### config.mk
export PLATFORM = ihp-sg13g2
export DESIGN_NAME = fetch_queue
export DESIGN_NICKNAME = d
export VERILOG_FILES = /design/src/rtl/fetch_queue.sv
export SDC_FILE = /design/constraint.sdc
export NUM_CORES = 1
export LEC_CHECK = 0
export BUFFER_PORTS_ARGS = -buffer_cell sg13g2_buf_2
export CORE_MARGIN = 20
export CORE_UTILIZATION = 50
export CTS_BUF_LIST = sg13g2_buf_8
export DETAILED_ROUTE_END_ITERATION = 8
export GPL_ROUTABILITY_DRIVEN = 0
export GPL_TIMING_DRIVEN = 1
export PLACE_DENSITY = 0.78
export SETUP_SLACK_MARGIN = 0.1
export SLEW_MARGIN = 30
export SYNTH_ARGS = -nofsm -noshare
export SYNTH_HDL_FRONTEND = slang
export SYNTH_SLANG_ARGS = --single-unit
### constraint.sdc
create_clock -name CLK -period 2.17 [get_ports CLK]
set_input_delay 0.434 -clock CLK [delete_from_list [all_inputs] [get_ports CLK]]
set_output_delay 0.434 -clock CLK [all_outputs]
set_load 0.02 [all_outputs]
### src/rtl/fetch_queue.sv
// fetch_queue: instruction queue between fetch and decode.
// Captures {pc, instruction} pairs in a circular buffer and presents the oldest
// entry to decode in show-ahead form. Back-pressures fetch through in_ready.
// FLUSH discards every queued entry.
//
// Ports:
//   CLK, RST         clock, synchronous active-high reset
//   FLUSH            discard all entries (synchronous)
//   push             fetch presents in_instruction/in_pc this cycle
//   in_instruction   instruction word
//   in_pc            PC of in_instruction
//   in_ready         queue accepts a push this cycle
//   pop              decode consumes the head entry this cycle
//   out_valid        head entry is valid
//   out_instruction  head instruction (0 when empty)
//   out_pc           head PC (0 when empty)
//   count            occupied entries, 0..DEPTH
module fetch_queue #(
  parameter int unsigned DEPTH = 4,
  parameter int unsigned WIDTH = 32
) (
  input  logic                     CLK,
  input  logic                     RST,
  input  logic                     FLUSH,
  input  logic                     push,
  input  logic [WIDTH-1:0]         in_instruction,
  input  logic [WIDTH-1:0]         in_pc,
  output logic                     in_ready,
  input  logic                     pop,
  output logic                     out_valid,
  output logic [WIDTH-1:0]         out_instruction,
  output logic [WIDTH-1:0]         out_pc,
  output logic [$clog2(DEPTH):0]   count
);

  localparam int unsigned AW = $clog2(DEPTH);
  localparam int unsigned CW = AW + 1;

  logic [2*WIDTH-1:0] mem [DEPTH];
  logic [AW-1:0]      wr_ptr;
  logic [AW-1:0]      rd_ptr;
  logic               wr_en;
  logic               rd_en;
  logic [2*WIDTH-1:0] head;

  // A full queue still accepts a push when decode pops in the same cycle.
  assign in_ready  = (count != CW'(DEPTH)) | pop;
  assign out_valid = (count != '0);

  assign wr_en = push & in_ready & ~FLUSH;
  assign rd_en = pop & out_valid & ~FLUSH;

  assign head            = mem[rd_ptr];
  assign out_pc          = out_valid ? head[2*WIDTH-1:WIDTH] : '0;
  assign out_instruction = out_valid ? head[WIDTH-1:0]       : '0;

  // Storage is never cleared; entries are invalidated by pointer/count state.
  always_ff @(posedge CLK) begin
    if (wr_en && !RST) begin
      mem[wr_ptr] <= {in_pc, in_instruction};
    end
  end

  always_ff @(posedge CLK) begin
    if (RST || FLUSH) begin
      wr_ptr <= '0;
      rd_ptr <= '0;
      count  <= '0;
    end else begin
      if (wr_en) begin
        wr_ptr <= wr_ptr + AW'(1);
      end
      if (rd_en) begin
        rd_ptr <= rd_ptr + AW'(1);
      end
      case ({wr_en, rd_en})
        2'b10:   count <= count + CW'(1);
        2'b01:   count <= count - CW'(1);
        default: count <= count;
      endcase
    end
  end

endmodule

### ihp-sg13g2_excerpts/config.mk
# Excerpt of ihp-sg13g2/config.mk
# A value set with ?= is a default, which the design's own settings replace.
export DONT_USE_CELLS += \
sg13g2_lgcp_1 \
sg13g2_sighold \
sg13g2_slgcp_1 \
sg13g2_dfrbp_2
export IO_PLACER_V ?= Metal2
export IO_PLACER_H ?= Metal3
export MIN_ROUTING_LAYER    ?= Metal2
export MAX_ROUTING_LAYER    ?= Metal5
### ihp-sg13g2_excerpts/tech.lef
# Excerpt of ihp-sg13g2/lef/sg13g2_tech.lef
LAYER Metal1
  TYPE ROUTING ;
  DIRECTION HORIZONTAL ;
  PITCH 0.42 ;
  WIDTH 0.16 ;
END Metal1
LAYER Metal2
  TYPE ROUTING ;
  DIRECTION VERTICAL ;
  PITCH 0.48 ;
  WIDTH 0.20 ;
END Metal2
LAYER Metal3
  TYPE ROUTING ;
  DIRECTION HORIZONTAL ;
  PITCH 0.42 ;
  WIDTH 0.20 ;
END Metal3
LAYER Metal4
  TYPE ROUTING ;
  DIRECTION VERTICAL ;
  PITCH 0.48 ;
  WIDTH 0.20 ;
END Metal4
LAYER Metal5
  TYPE ROUTING ;
  DIRECTION HORIZONTAL ;
  PITCH 0.42 ;
  WIDTH 0.20 ;
END Metal5
# Excerpt of ihp-sg13g2/lef/sg13g2_stdcell.lef
SITE CoreSite
  CLASS CORE ;
  SIZE 0.48 BY 3.78 ;
END CoreSite
### ihp-sg13g2_excerpts/setRC.tcl
# Excerpt of ihp-sg13g2/setRC.tcl
# kohm/um and pF/um, for estimates until the routed wires are extracted.
set_layer_rc -layer Metal2 -resistance 2.53519E-03 -capacitance 1.69121E-04
set_layer_rc -layer Metal3 -resistance 1.54329E-03 -capacitance 1.82832E-04
set_layer_rc -layer Metal4 -resistance 6.31424E-04 -capacitance 1.66454E-04
set_layer_rc -layer Metal5 -resistance 6.84051E-04 -capacitance 8.57431E-05
set_wire_rc -signal -resistance 2.07259E-03 -capacitance 1.73072E-04
set_wire_rc -clock -resistance 2.48603E-03 -capacitance 1.44812E-04
### ihp-sg13g2_excerpts/cells.lib
/* Parts of the Liberty data used for synthesis and timing (excerpt, values as in the source). It
   holds, for a selection of cell families, the type with the most instances after synthesis of run
   1. It also covers part of the worst setup path after synthesis of run 1. Some of that path's arcs
   have their delay table, in full. Other cells, attributes and tables are omitted. */
/* ihp-sg13g2/lib/sg13g2_stdcell_typ_1p20V_25C.lib */
library (sg13g2_stdcell_typ_1p20V_25C) {
  delay_model : table_lookup;
  capacitive_load_unit (1,pf);
  leakage_power_unit : "1pW";
  time_unit : "1ns";
  voltage_unit : "1V";
  nom_temperature : 25;
  nom_voltage : 1.2;
  operating_conditions (sg13g2_stdcell_typ_1p20V_25C) {
    process : 1;
    temperature : 25;
    voltage : 1.2;
  }
  lu_table_template (TIMING_DELAY_7x7ds1) {
    variable_1 : input_net_transition;
    variable_2 : total_output_net_capacitance;
  }
  cell (sg13g2_and2_1) {
    area : 9.072;
    cell_leakage_power : 137.61;
    pin (X) {
      direction : "output";
      function : "(A*B)";
      max_capacitance : 0.3;
    }
    pin (A) {
      direction : "input";
      capacitance : 0.00254256;
    }
    pin (B) {
      direction : "input";
      capacitance : 0.00253612;
    }
  }
  cell (sg13g2_buf_1) {
    area : 7.2576;
    cell_leakage_power : 110.317;
    pin (X) {
      direction : "output";
      function : "A";
      max_capacitance : 0.3;
      timing () {
        related_pin : "A";
        timing_sense : positive_unate;
        timing_type : combinational;
        cell_fall (TIMING_DELAY_7x7ds1) {
          index_1 ("0.0186, 0.0966, 0.174, 0.3294, 0.6408, 1.263, 2.5074");
          index_2 ("0.001, 0.0234, 0.039, 0.0648, 0.108, 0.18, 0.3");
          values ( \
            "0.0526983, 0.107891, 0.142774, 0.200168, 0.296146, 0.455843, 0.722237", \
            "0.0854813, 0.142136, 0.177085, 0.234525, 0.330515, 0.491617, 0.756459", \
            "0.105421, 0.163464, 0.198522, 0.256115, 0.352066, 0.511884, 0.778005", \
            "0.132725, 0.194589, 0.229552, 0.287209, 0.383192, 0.54323, 0.809102", \
            "0.16867, 0.237272, 0.27227, 0.32979, 0.425438, 0.585066, 0.851331", \
            "0.212305, 0.292907, 0.329177, 0.387075, 0.482603, 0.641712, 0.908017", \
            "0.262584, 0.362418, 0.402889, 0.463657, 0.559591, 0.719389, 0.985341" \
          );
        }
      }
    }
    pin (A) {
      direction : "input";
      capacitance : 0.00226339;
    }
  }
  cell (sg13g2_dfrbpq_1) {
    area : 48.9888;
    cell_leakage_power : 510.516;
    pin (Q) {
      direction : "output";
      function : "IQ";
      max_capacitance : 0.3;
      timing () {
        related_pin : "CLK";
        timing_sense : non_unate;
        timing_type : rising_edge;
        cell_fall (TIMING_DELAY_7x7ds1) {
          index_1 ("0.0186, 0.0966, 0.174, 0.3294, 0.6408, 1.263, 2.5074");
          index_2 ("0.001, 0.0234, 0.039, 0.0648, 0.108, 0.18, 0.3");
          values ( \
            "0.154285, 0.209118, 0.243731, 0.300859, 0.396453, 0.555453, 0.820278", \
            "0.191894, 0.246853, 0.281603, 0.338701, 0.434144, 0.593605, 0.857955", \
            "0.217177, 0.272107, 0.306819, 0.363899, 0.459339, 0.618299, 0.883161", \
            "0.253708, 0.308658, 0.343414, 0.400468, 0.495945, 0.654813, 0.919667", \
            "0.304544, 0.359502, 0.394272, 0.451322, 0.546755, 0.705678, 0.97054", \
            "0.373717, 0.428682, 0.463415, 0.520528, 0.615938, 0.774976, 1.03977", \
            "0.460282, 0.51517, 0.549932, 0.607023, 0.702482, 0.861511, 1.12629" \
          );
        }
      }
    }
    pin (CLK) {
      direction : "input";
      capacitance : 0.00276968;
    }
    pin (D) {
      direction : "input";
      capacitance : 0.00141962;
    }
    pin (RESET_B) {
      direction : "input";
      capacitance : 0.00508666;
    }
    ff (IQ,IQN) {
      clear : "RESET_B'";
      clocked_on : "CLK";
      next_state : "D";
    }
  }
  cell (sg13g2_mux2_1) {
    area : 18.144;
    cell_leakage_power : 246.339;
    pin (X) {
      direction : "output";
      function : "(!S*A0)+(S*A1)";
      max_capacitance : 0.3;
    }
    pin (A0) {
      direction : "input";
      capacitance : 0.00278055;
    }
    pin (A1) {
      direction : "input";
      capacitance : 0.00288461;
    }
    pin (S) {
      direction : "input";
      capacitance : 0.00505031;
    }
  }
  cell (sg13g2_or3_2) {
    area : 14.5152;
    pin (X) {
      direction : "output";
      function : "(A+B+C)";
      max_capacitance : 0.6;
      timing () {
        related_pin : "B";
        timing_sense : positive_unate;
        timing_type : combinational;
        cell_fall (TIMING_DELAY_7x7ds1) {
          index_1 ("0.0186, 0.0966, 0.174, 0.3294, 0.6408, 1.263, 2.5074");
          index_2 ("0.001, 0.0468, 0.078, 0.1296, 0.216, 0.36, 0.6");
          values ( \
            "0.162252, 0.253196, 0.29382, 0.355497, 0.453527, 0.613858, 0.880199", \
            "0.19095, 0.282222, 0.323342, 0.384695, 0.482738, 0.643483, 0.909409", \
            "0.214567, 0.306466, 0.347586, 0.409424, 0.507473, 0.668036, 0.934152", \
            "0.253358, 0.348234, 0.390093, 0.45225, 0.550885, 0.711587, 0.977972", \
            "0.3108, 0.411926, 0.454646, 0.517968, 0.616838, 0.777972, 1.0444", \
            "0.388263, 0.501672, 0.546548, 0.610675, 0.710829, 0.871315, 1.13769", \
            "0.493124, 0.62597, 0.676313, 0.744563, 0.846058, 1.00856, 1.27469" \
          );
        }
      }
    }
    pin (A) {
      direction : "input";
      capacitance : 0.00258569;
    }
    pin (B) {
      direction : "input";
      capacitance : 0.00252154;
    }
    pin (C) {
      direction : "input";
      capacitance : 0.00239671;
    }
  }
}
Yosys cells after proc, flatten, opt, wreduce, memory -nomap -nowiden --
Memories as Yosys holds them, arrays and structs flattened. A register that Yosys moved wholly into a read port is not among the register bits. Index checks and enable logic that the tools add are counted.
Word-level totals: flip-flop bits (word level) 7, memory bits (writable) 256, bits of input ports 69, output and inout port bits 69, logic and storage cells 29, memories kept 1
Cells by class: add/sub/neg operators 4, equality and inequality tests 3, muxes and demuxes 7, bitwise operators 6, reduce and logical (&&, ||, !) cells 5
Memory list:
- mem | depth 4, bits a word 64, rd ports 1, clocked after Yosys merged registers in 1, wr ports 1, RTL line 39 | logic [2*WIDTH-1:0] mem [DEPTH];
Operator list (count):
- 2-to-1 mux 32 bit | 2
- one-hot mux 3 bit (2 select lines) | 1
- adder 2 x 1 -> 2 bit, second input constant | 2
- AND 1 bit | 4
- 2-to-1 mux 2 bit | 2
- adder 3 x 1 -> 3 bit, second input constant | 1
- != test 3 bit, second input constant | 1
- nonzero test 3 bit | 1
- subtractor 3 x 1 -> 3 bit, second input constant | 1
- == test 2 x 1 -> 1 bit, second input constant | 1
- == test 2 bit, second input constant | 1
- 2-to-1 mux 1 bit | 2
- nonzero test 2 bit | 1
- logical AND 1 bit | 1
- logical NOT 1 bit | 1
- logical OR 1 bit | 1
- NOT 1 bit | 1
- OR 1 bit | 1

Depth between registers and ports, before layout --
Gate-level depths: netlist of run 1.
word-level depth 7, depth in mapped cells 7, depth with buffers taken out 4

Worst setup path before layout of run 1 --
Ideal clock, no wire load.
path type register to output, start point reg count[0], end point out out_instruction[0], arrival time 0.996 ns, data required time 1.736 ns, slack 0.740 ns, cell stages (with the launch flop) 7, path buffers 4, cell sequence dfrbpq_1 buf_16 or3_2 buf_1 buf_1 buf_1 and2_1
Between the ends: longest elaborated chain between the ends 2
Ends and longest elaborated chain:
- from (decl) | RTL line 33 | output logic [$clog2(DEPTH):0] count
- from (signal assigned) | RTL line 77 | 2'b10: count <= count + CW'(1);
- from (signal assigned) | RTL line 78 | 2'b01: count <= count - CW'(1);
- from (signal assigned) | RTL line 79 | default: count <= count;
- nonzero test 3 bit | RTL line 48 | assign out_valid = (count != '0);
- 2-to-1 mux 32 bit | RTL line 55 | assign out_instruction = out_valid ? head[WIDTH-1:0] : '0;
- to (decl) | RTL line 31 | output logic [WIDTH-1:0] out_instruction,
Every way passes these cells.

Worst setup path in the final report of run 1 --
start point reg count[0], end point out out_instruction[10]
The elaborated chain is that of the path after synthesis.

Cells and area after synthesis of run 1, for the excerpt's cell types --
Instances and area:
- dfrbpq_1 | count 265, area of all instances 12982.0 sq um
- mux2_1 | count 252, area of all instances 4572.3 sq um
- and2_1 | count 65, area of all instances 589.7 sq um
- buf_1 | count 16, area of all instances 116.1 sq um
- or3_2 | count 1, area of all instances 14.5 sq um
- types not in the excerpt (24) | count 150, area of all instances 3793.9 sq um
- all cells | count 749, area of all instances 22068.5 sq um

Worst setup path after synthesis of run 1, arc by arc --
Ideal clock, no wire load.
Launch: path type register to output, clock arrival at the launching flip-flop 0.0000 ns
Arcs:
- dfrbpq_1 | pins CLK -> Q, transitions rise -> fall, input transition 0.0000 ns, fanout 2, load 0.0368 pF, cell delay 0.2297 ns, arrival at the output 0.2297 ns
- buf_16 | pins A -> X, transitions fall -> fall, input transition 0.1184 ns, fanout 7, load 0.0222 pF, cell delay 0.1110 ns, arrival at the output 0.3407 ns
- or3_2 | pins B -> X, transitions fall -> fall, input transition 0.0239 ns, fanout 1, load 0.0022 pF, cell delay 0.1666 ns, arrival at the output 0.5074 ns
- buf_1 | pins A -> X, transitions fall -> fall, input transition 0.0401 ns, fanout 5, load 0.0130 pF, cell delay 0.0916 ns, arrival at the output 0.5989 ns
- buf_1 | pins A -> X, transitions fall -> fall, input transition 0.0499 ns, fanout 10, load 0.0239 pF, cell delay 0.1227 ns, arrival at the output 0.7216 ns
- buf_1 | pins A -> X, transitions fall -> fall, input transition 0.0814 ns, fanout 10, load 0.0254 pF, cell delay 0.1400 ns, arrival at the output 0.8616 ns
- and2_1 | pins A -> X, transitions fall -> fall, input transition 0.0862 ns, fanout 1, load 0.0200 pF, cell delay 0.1339 ns, arrival at the output 0.9955 ns
End of the path: arrival time 0.9955 ns, data required time 1.7360 ns, slack 0.7405 ns

==> flow_summary_export.csv, run 1 <==
group,metric,value,unit
outcome,status,"completed",
global_route,antenna_found_initial,0,
final_layout,final_cell_mix,"265 x tiehi, 264 x dfrbpq_1, 252 x mux2_1, 162 x buf_2, 65 x and2_1",
yosys,synth.distinct_cells,29,
yosys,synthFlopType,"dfrbpq_1",
yosys,yosys_warnings,1,
power,vdd.ir_drop.worst,0.00416,V
yosys,ys_ff_latch,265,
hold_path,hp-class,"flip-flop to flip-flop",
cts,root_buffer,"buf_8",
worst_setup_path,worstPathArrival,1450,ps
route,drc,0,
worst_setup_path,worst_ep_required_time,1740,ps
cts,clk_latency,280,ps
floorplanning,start_util,51.5,%
route,first_pass_iters,4,
sta,period_needed,1880,ps
worst_setup_path,cp-start-kind,"flip-flop",
floorplanning,die_w,250,um
floorplanning,core-area,42800,um2
global_route,grt-ovfl-total,0,
sta,timing.final.crit_share,86.7,%
final_layout,fin_nets,1295,
final_layout,fin_util,61.1,%
sta,fmax,0.532,GHz
sta,timing.final.ws_setup,290,ps
floorplanning,io_pins,138,
cts,clk_pin_slew,30,ps
floorplanning,tap_cells,0,
flow_run,max-cap-violations,0,
route,wirelength,36700,um
global_route,top_usage_layer,"Metal2",
global_route,grt_use_total,7.72,%
placed_design,port_buffers,137,
cts,postCtsHoldBufs,0,
cts,htreeDepth,3,
route,drtIter0Drc,220,
route,detail-route-antenna-nets,0,
final_layout,final_common_cell,"tiehi",
sta,setup_viol,0,
route,vias,6769,
floorplanning,fp.dieH,250,um
global_route,grtUsagemetal3,12.5,%
yosys,syn_area,22100,um2
route,via_per_inst,5.49,
global_route,grt_pass1_vias,7752,
route,drt-wirelength-per-cell,29.8,um
worst_setup_path,path_class,"flip-flop to output port",
sta,hold_violations,0,
final_layout,drive_gt1_share,18.3,%
placed_design,hpwl,28100,um
cts,numCtsBuffers,43,
sta,finalSetupTns,0,ps
placed_design,place_worst_setup_slack,355,ps
power,power_density,434,nW/um2
global_route,grt_pass1_wl,55800,um
final_layout,syn_to_final_growth,18.5,%
power,power,0.0114,W
final_layout,antenna_cells,0,
yosys,netlist_instances,749,
global_route,use_metal2,19.1,%
power,p_leak,1210,nW
sta,worst_pin_slew,336,ps
sta,finalClockSkew,5.77,ps
sta,drv_fanout,0,
sta,slew_violations,0,
cts,cts_max_path_buffers,3,
worst_setup_path,endpoint_kind,"output port",
global_route,grt_max_degree,9,
sta,relSlewSlack,86.6,%
worst_setup_path,critPathMaxFanout,8,
global_route,metal4_usage,0,%
cts,cts_tree,"built",
yosys,synth-seq-area-share,58.8,%
floorplanning,rows,54,
sta,rsz0062_at_grt,"no",
yosys,synth.avg_cell_area,29.5,um2
floorplanning,die_area,62500,um2
cts,cts.sinks,265,
## layer usage
metal	vias up	routed length, um
Metal1	3718	-
Metal4	0	33
Metal3	19	16300
Metal5	-	0
Metal2	3032	20300
## repair_timing
action,in CTS,in global routing
gates resized for setup,0,1
endpoints found under the setup margin,0,5
setup buffers,0,0
## logic make-up after synthesis
group,after synthesis,synth area share [%]
AOI/OAI and AO/OA,6,0.247
buffers and inverters,56,4.39
xor gates and xnor gates,6,0.395
DFF,265,58.8
other,1,0.0329
and+or+nand+nor,95,3.98
muxes,320,32.1
## worst paths after layout
path	startpoint	endpoint	slack, ps	depth (start not counted)
worst max-delay path	count[0]$_SDFFE_PP0P_	out_instruction[10]	290	5
worst min-delay path	mem[3][54]$_DFFE_PP_	mem[3][54]$_DFFE_PP_	320	1
worst max register to register	count[1]$_SDFFE_PP0P_	mem[1][50]$_DFFE_PP_	560	7
worst min register to register	mem[3][54]$_DFFE_PP_	mem[3][54]$_DFFE_PP_	320	1
## flip-flops by register name (all words and copies together) (netlist names), named ones only
signal  flops
mem       256
count       3
rd_ptr      2
wr_ptr      2
## per-stage QoR
stage                     hold slack [ps]  std cells  area, um2
after floorplan                       299       1013      24000
after global placement                308       1181      25000
after detailed placement              311       1181      25000
after CTS                             320       1232      26200
after global routing                  325       1232      26200
final                                 316       1232      26200
## report_power, final
part	switching (W)	total [W]	internal (W)
Clock	0.00124	0.00291	0.00167
Sequential	0.000194	0.00754	0.00734
Combinational	0.000340	0.000917	0.000577
Total	0.00177	0.0114	0.00959
## critical path, stage by stage, from the launching register on
cell and delay (ps):
dfrbpq_1 260, or3_2 200, buf_1 270, buf_1 210, and2_1 120, buf_2 100
## synth_stat cells, types with 2 or more instances
| cell type | instances | area, um2 |
|---|---|---|
| o21ai_1 | 4 | 36.3 |
| inv_1 | 2 | 10.9 |
| xnor2_1 | 2 | 29.0 |
| and2_1 | 65 | 590 |
| mux2_2 | 4 | 79.8 |
| nor2_1 | 9 | 65.3 |
| buf_4 | 14 | 203 |
| xor2_1 | 4 | 58.1 |
| a21oi_1 | 2 | 18.1 |
| nor2b_1 | 3 | 27.2 |
| buf_1 | 16 | 116 |
| nand3b_1 | 2 | 25.4 |
| or2_1 | 2 | 18.1 |
| buf_2 | 7 | 63.5 |
| dfrbpq_1 | 265 | 13000 |
| buf_16 | 8 | 363 |
| nand2_1 | 4 | 29.0 |
| mux4_1 | 64 | 2440 |
| mux2_1 | 252 | 4570 |
| nand3_1 | 3 | 27.2 |
| buf_8 | 9 | 212 |
## area by class of cell
cell class,count,area [um2]
fillers,2057,16700
flip-flops and latches,265,13000
multi-input cells,427,8110
repair buffers,222,1950
tie cells,265,1920
clock buffers,49,1160
clock inverters,2,23.6
inverters,2,10.9
(Power assumes the default switching activity.)
==> run 2, diff against run 1 <==
CORE_ASPECT_RATIO = 0.8   (was not set)
CORE_UTILIZATION = 64   (was 50)
PLACE_DENSITY = 0.95   (was 0.78)
REMOVE_ABC_BUFFERS = 1   (was not set)
==> flow_summary_export.csv, run 2 (synthesis results as in run 1) <==
group,metric,value,unit
outcome,status,"completed",
sta,rsz0062_at_grt,"no",
final_layout,largestRegisters,"mem (256), count (3)",
global_route,grt_pass1_wl,56800,um
placed_design,place_worst_setup_slack,357,ps
sta,hold_violations,0,
global_route,antenna_found_initial,0,
power,comb_power_share,8.1,%
power,p_leak,664,nW
final_layout,syn_to_final_growth,18.4,%
final_layout,largest_reg_flops,256,
floorplanning,io_pins,138,
final_layout,fin_nets,1298,
route,vias,6888,
floorplanning,rows,43,
worst_setup_path,worstPathArrival,1500,ps
worst_setup_path,critPathMaxFanout,8,
worst_setup_path,cp_top_family,"buffers and inverters",
global_route,grt_max_degree,9,
route,wirelength,36700,um
worst_setup_path,endpoint,"out_pc[6]",
sta,worst_pin_slew,450,ps
route,first_pass_iters,4,
final_layout,fin_cells,1235,
worst_setup_path,endpoint_kind,"output port",
power,p_seq_share,66.5,%
power,power_density,435,nW/um2
worst_setup_path,worst_ep_required_time,1740,ps
sta,finalClockSkew,4.01,ps
cts,clk_pin_slew,30,ps
worst_setup_path,reg2reg_from,"count[1]$_SDFFE_PP0P_",
power,p_clk_share,25.4,%
cts,numCtsBuffers,43,
cts,root_buffer,"buf_8",
worst_setup_path,path_class,"flip-flop to output port",
final_layout,drive_gt1_share,17.2,%
floorplanning,die_area,51000,um2
route,drt-wirelength-per-cell,29.7,um
global_route,grt-ovfl-total,0,
power,p_int,0.00959,W
sta,relSlewSlack,82.0,%
global_route,grt_pass1_vias,7896,
worst_setup_path,crit_cells,4,
floorplanning,core-area,33700,um2
cts,clk_latency,280,ps
worst_setup_path,rr_worst_depth,7,
cts,htreeDepth,3,
worst_setup_path,cp_cell_sequence,"buf_1 > mux4_1 > and2_1 > buf_2",
cts,cts_resized,0,
cts,cts.sinks,265,
cts,cts_setup_buffers,0,
sta,fmax,0.518,GHz
hold_path,hp-class,"flip-flop to flip-flop",
sta,timing.final.ws_setup,241,ps
cts,postCtsHoldBufs,0,
worst_setup_path,max_stage_delay,410,ps
worst_setup_path,reg2reg_to,"mem[2][23]$_DFFE_PP_",
final_layout,fillers,1219,
route,drc,0,
floorplanning,fp.dieH,206,um
worst_setup_path,cp-start-kind,"flip-flop",
sta,period_needed,1930,ps
sta,finalSetupTns,0,ps
placed_design,dp_cells,1184,
sta,setup_viol,0,
placed_design,port_buffers,137,
final_layout,top_register,"mem",
worst_setup_path,slowest_stage,"buf_1",
floorplanning,start_util,65.5,%
final_layout,final_cell_mix,"265 x dfrbpq_1, 265 x tiehi, 252 x mux2_1, 154 x buf_2, 70 x buf_1",
floorplanning,die_w,248,um
sta,drv_fanout,0,
worst_setup_path,ff2ff_setup_slack,550,ps
final_layout,antenna_cells,0,
cts,cts_max_path_buffers,3,
power,vdd.ir_drop.worst,0.00724,V
floorplanning,tap_cells,0,
flow_run,max-cap-violations,0,
placed_design,hpwl,28000,um
power,switching_share,15.6,%
sta,slew_violations,0,
cts,cts_tree,"built",
route,drtIter0Drc,191,
sta,timing.final.crit_share,88.9,%
route,detail-route-antenna-nets,0,
route,via_per_inst,5.58,
worst_setup_path,cp_num_buf_inv,2,
global_route,grt_use_total,9.51,%
power,switchingPower,0.00177,W
[run 2: cell types whose count changed in the layout (fill, tap and decap cells not counted), sizes merged]
| cell | delta |
|---|---|
| buf | +3 |
[run 2: power by group through the flow]
stage	sequential [W]	combinational, W	clock [W]
floorplan	0.00753	0.000712	0
global placement	0.00759	0.000876	0
detailed placement	0.00761	0.000904	0
CTS	0.00755	0.000918	0.00292
global route	0.00759	0.00100	0.00308
finish	0.00755	0.000922	0.00289
[run 2: area by class of cell]
| type | count | area, um2 | share of cell area (%) |
|---|---|---|---|
| clock buffers | 49 | 1160 | 4.42 |
| clock inverters | 2 | 23.6 | 0.0903 |
| inverters | 2 | 10.9 | 0.0417 |
| multi-input cells | 427 | 8110 | 31.0 |
| flip-flops and latches | 265 | 13000 | 49.7 |
| tie cells | 265 | 1920 | 7.36 |
| repair buffers | 225 | 1920 | 7.35 |
[run 2: per-layer routing]
| metal | global-route usage (%) | up-vias | wire length (um) |
|---|---|---|---|
| Metal2 | 24.4 | 3112 | 20800 |
| Metal3 | 14.8 | 47 | 15700 |
| Metal1 | - | 3729 | - |
| Metal5 | 0 | - | 0 |
| Metal4 | 0 | 0 | 195 |
[run 2: worst min path at each step]
stage,startpoint,endpoint,slack [ps],depth (start not counted)
5_1_grt,mem[1][32]$_DFFE_PP_,mem[1][32]$_DFFE_PP_,320,1
3_3_place_gp,mem[0][4]$_DFFE_PP_,mem[0][4]$_DFFE_PP_,310,1
4_1_cts,mem[0][11]$_DFFE_PP_,mem[0][11]$_DFFE_PP_,320,1
3_5_place_dp,mem[1][8]$_DFFE_PP_,mem[1][8]$_DFFE_PP_,310,1
6_report,mem[0][24]$_DFFE_PP_,mem[0][24]$_DFFE_PP_,320,1
2_1_floorplan,mem[2][10]$_DFFE_PP_,mem[2][10]$_DFFE_PP_,300,1
[run 2: stage by stage]
step | area [um2] | hold slack, ps | power, W | util (%)
2_1_floorplan | 23000 | 299 | 0.00824 | -
3_3_place_gp | 24900 | 308 | 0.00846 | 74.0
3_5_place_dp | 24900 | 310 | 0.00852 | 74.0
4_1_cts | 26100 | 319 | 0.0114 | 77.5
5_1_grt | 26100 | 323 | 0.0117 | 77.5
6_report | 26100 | 317 | 0.0114 | 77.5
==> run 3, diff against run 2 <==
REMOVE_ABC_BUFFERS = not set   (was 1)
==> flow_summary_export.csv, run 3 (synthesis results as in run 1) <==
group,metric,value,unit
sta,timing.final.ws_setup,289,ps
final_layout,top_register,"mem",
sta,worst_pin_slew,399,ps
final_layout,fin_util,77.6,%
route,wirelength,37700,um
final_layout,fillers,1223,
worst_setup_path,worstPathArrival,1450,ps
cts,clk_latency,280,ps
power,switchingPower,0.00177,W
sta,period_needed,1880,ps
worst_setup_path,cp-start-kind,"flip-flop",
floorplanning,die_area,51000,um2
worst_setup_path,slowest_stage,"or3_2",
final_layout,largest_reg_flops,256,
power,p_leak,666,nW
placed_design,place_worst_setup_slack,332,ps
route,drc,0,
power,p_clk_share,25.3,%
sta,fmax,0.532,GHz
route,via_per_inst,5.65,
global_route,grt-ovfl-total,0,
route,vias,6972,
route,first_pass_iters,4,
hold_path,hp-class,"flip-flop to flip-flop",
cts,htreeDepth,3,
sta,holdWs,316,ps
sta,relSlewSlack,84.1,%
placed_design,hpwl,28600,um
worst_setup_path,critPathMaxFanout,8,
power,p_int,0.00959,W
power,p_seq_share,66.5,%
placed_design,port_buffers,137,
final_layout,drive_gt1_share,17.2,%
power,power,0.0114,W
global_route,antenna_found_initial,0,
worst_setup_path,path_class,"flip-flop to output port",
floorplanning,tap_cells,0,
cts,root_buffer,"buf_8",
cts,numCtsBuffers,43,
power,comb_power_share,8.2,%
worst_setup_path,max_stage_delay,210,ps
floorplanning,fp.dieH,206,um
route,detail-route-antenna-nets,0,
final_layout,antenna_cells,0,
power,switching_share,15.6,%
floorplanning,start_util,65.5,%
sta,finalClockSkew,7.42,ps
power,power_density,434,nW/um2
route,drt-wirelength-per-cell,30.5,um
route,metal4_length,182,um
sta,slew_violations,0,
outcome,status,"completed",
final_layout,final_cell_mix,"265 x dfrbpq_1, 265 x tiehi, 252 x mux2_1, 151 x buf_2, 70 x buf_1",
floorplanning,core-area,33700,um2
worst_setup_path,endpoint_kind,"output port",
cts,cts.sinks,265,
route,wirelength_metal2,21400,um
worst_setup_path,worst_ep_required_time,1740,ps
route,metal3_length,16100,um
worst_setup_path,cp_num_buf_inv,4,
route,top_layer_used,"Metal4",
global_route,grt_max_degree,9,
worst_setup_path,cp_cell_sequence,"buf_1 > or3_2 > buf_2 > buf_1 > and2_1 > buf_2",
cts,cts_setup_buffers,0,
final_layout,syn_to_final_growth,18.5,%
floorplanning,io_pins,138,
global_route,grt_pass1_wl,57400,um
sta,hold_violations,0,
sta,drv_fanout,0,
floorplanning,die_w,248,um
cts,cts_max_path_buffers,3,
route,drtIter0Drc,202,
global_route,grt_pass1_vias,7842,
worst_setup_path,cp_top_family,"buffers and inverters",
cts,cts_tree,"built",
sta,timing.final.crit_share,86.7,%
sta,rsz0062_at_grt,"no",
final_layout,fin_nets,1298,
cts,clk_pin_slew,30,ps
power,vdd.ir_drop.worst,0.00544,V
final_layout,largestRegisters,"mem (256), count (3)",
sta,setup_viol,0,
flow_run,max-cap-violations,0,
floorplanning,rows,43,
sta,finalSetupTns,0,ps
global_route,grt_use_total,9.71,%
[run 3: cell count changes in the layout (fill, tap and decap cells not counted)]
cell,before,now
buf_8,49,51
buf_4,1,2
buf_2,154,151
[run 3: path summary, 6_finish.rpt]
check                              from                    to  slack (ps)  cells past startpoint
setup / recovery  count[1]$_SDFFE_PP0P_             out_pc[9]         290                      6
hold / removal     mem[3][40]$_DFFE_PP_  mem[3][40]$_DFFE_PP_         320                      1
setup reg to reg  count[1]$_SDFFE_PP0P_  mem[2][31]$_DFFE_PP_         570                      7
hold reg to reg    mem[3][40]$_DFFE_PP_  mem[3][40]$_DFFE_PP_         320                      1
[run 3: cell type report]
class / instances / area, um2 / area share, %
flip-flops and latches: 265 / 13000 / 49.6
clock buffers: 49 / 1160 / 4.42
repair buffers: 225 / 1950 / 7.47
multi-input cells: 427 / 8110 / 31.0
tie cells: 265 / 1920 / 7.35
inverters: 2 / 10.9 / 0.0416
clock inverters: 2 / 23.6 / 0.0902
[run 3: power groups by stage]
stage          registers (W)  logic, W  clock network, W
2_1_floorplan        0.00752  0.000703                 0
3_3_place_gp         0.00759  0.000883                 0
3_5_place_dp         0.00761  0.000914                 0
4_1_cts              0.00756  0.000930           0.00290
5_1_grt              0.00759   0.00101           0.00307
6_report             0.00756  0.000936           0.00287
[run 3: what timing repair did]
action,CTS,global route
endpoints found under the setup margin,0,3
hold buffers,0,0
gates resized for setup,0,1
[run 3: through the flow]
step                      cells  cell area (um2)
after floorplan            1013            24000
after global placement     1184            25000
after detailed placement   1184            25000
after CTS                  1235            26200
after global routing       1235            26200
final                      1235            26200
[run 3: worst reg2reg max path, stage by stage, from the launching register on]
cell and delay, ps:
dfrbpq_1 190, buf_1 130, or2_1 130, o21ai_1 240, or4_2 240, buf_8 120, buf_1 220, mux2_1 210
[run 3: metal layers]
metal / track usage, % / vias to the layer above
Metal1: - / 3726
Metal4: 0 / 0
Metal3: 14.9 / 35
Metal5: 0 / -
Metal2: 25.1 / 3211
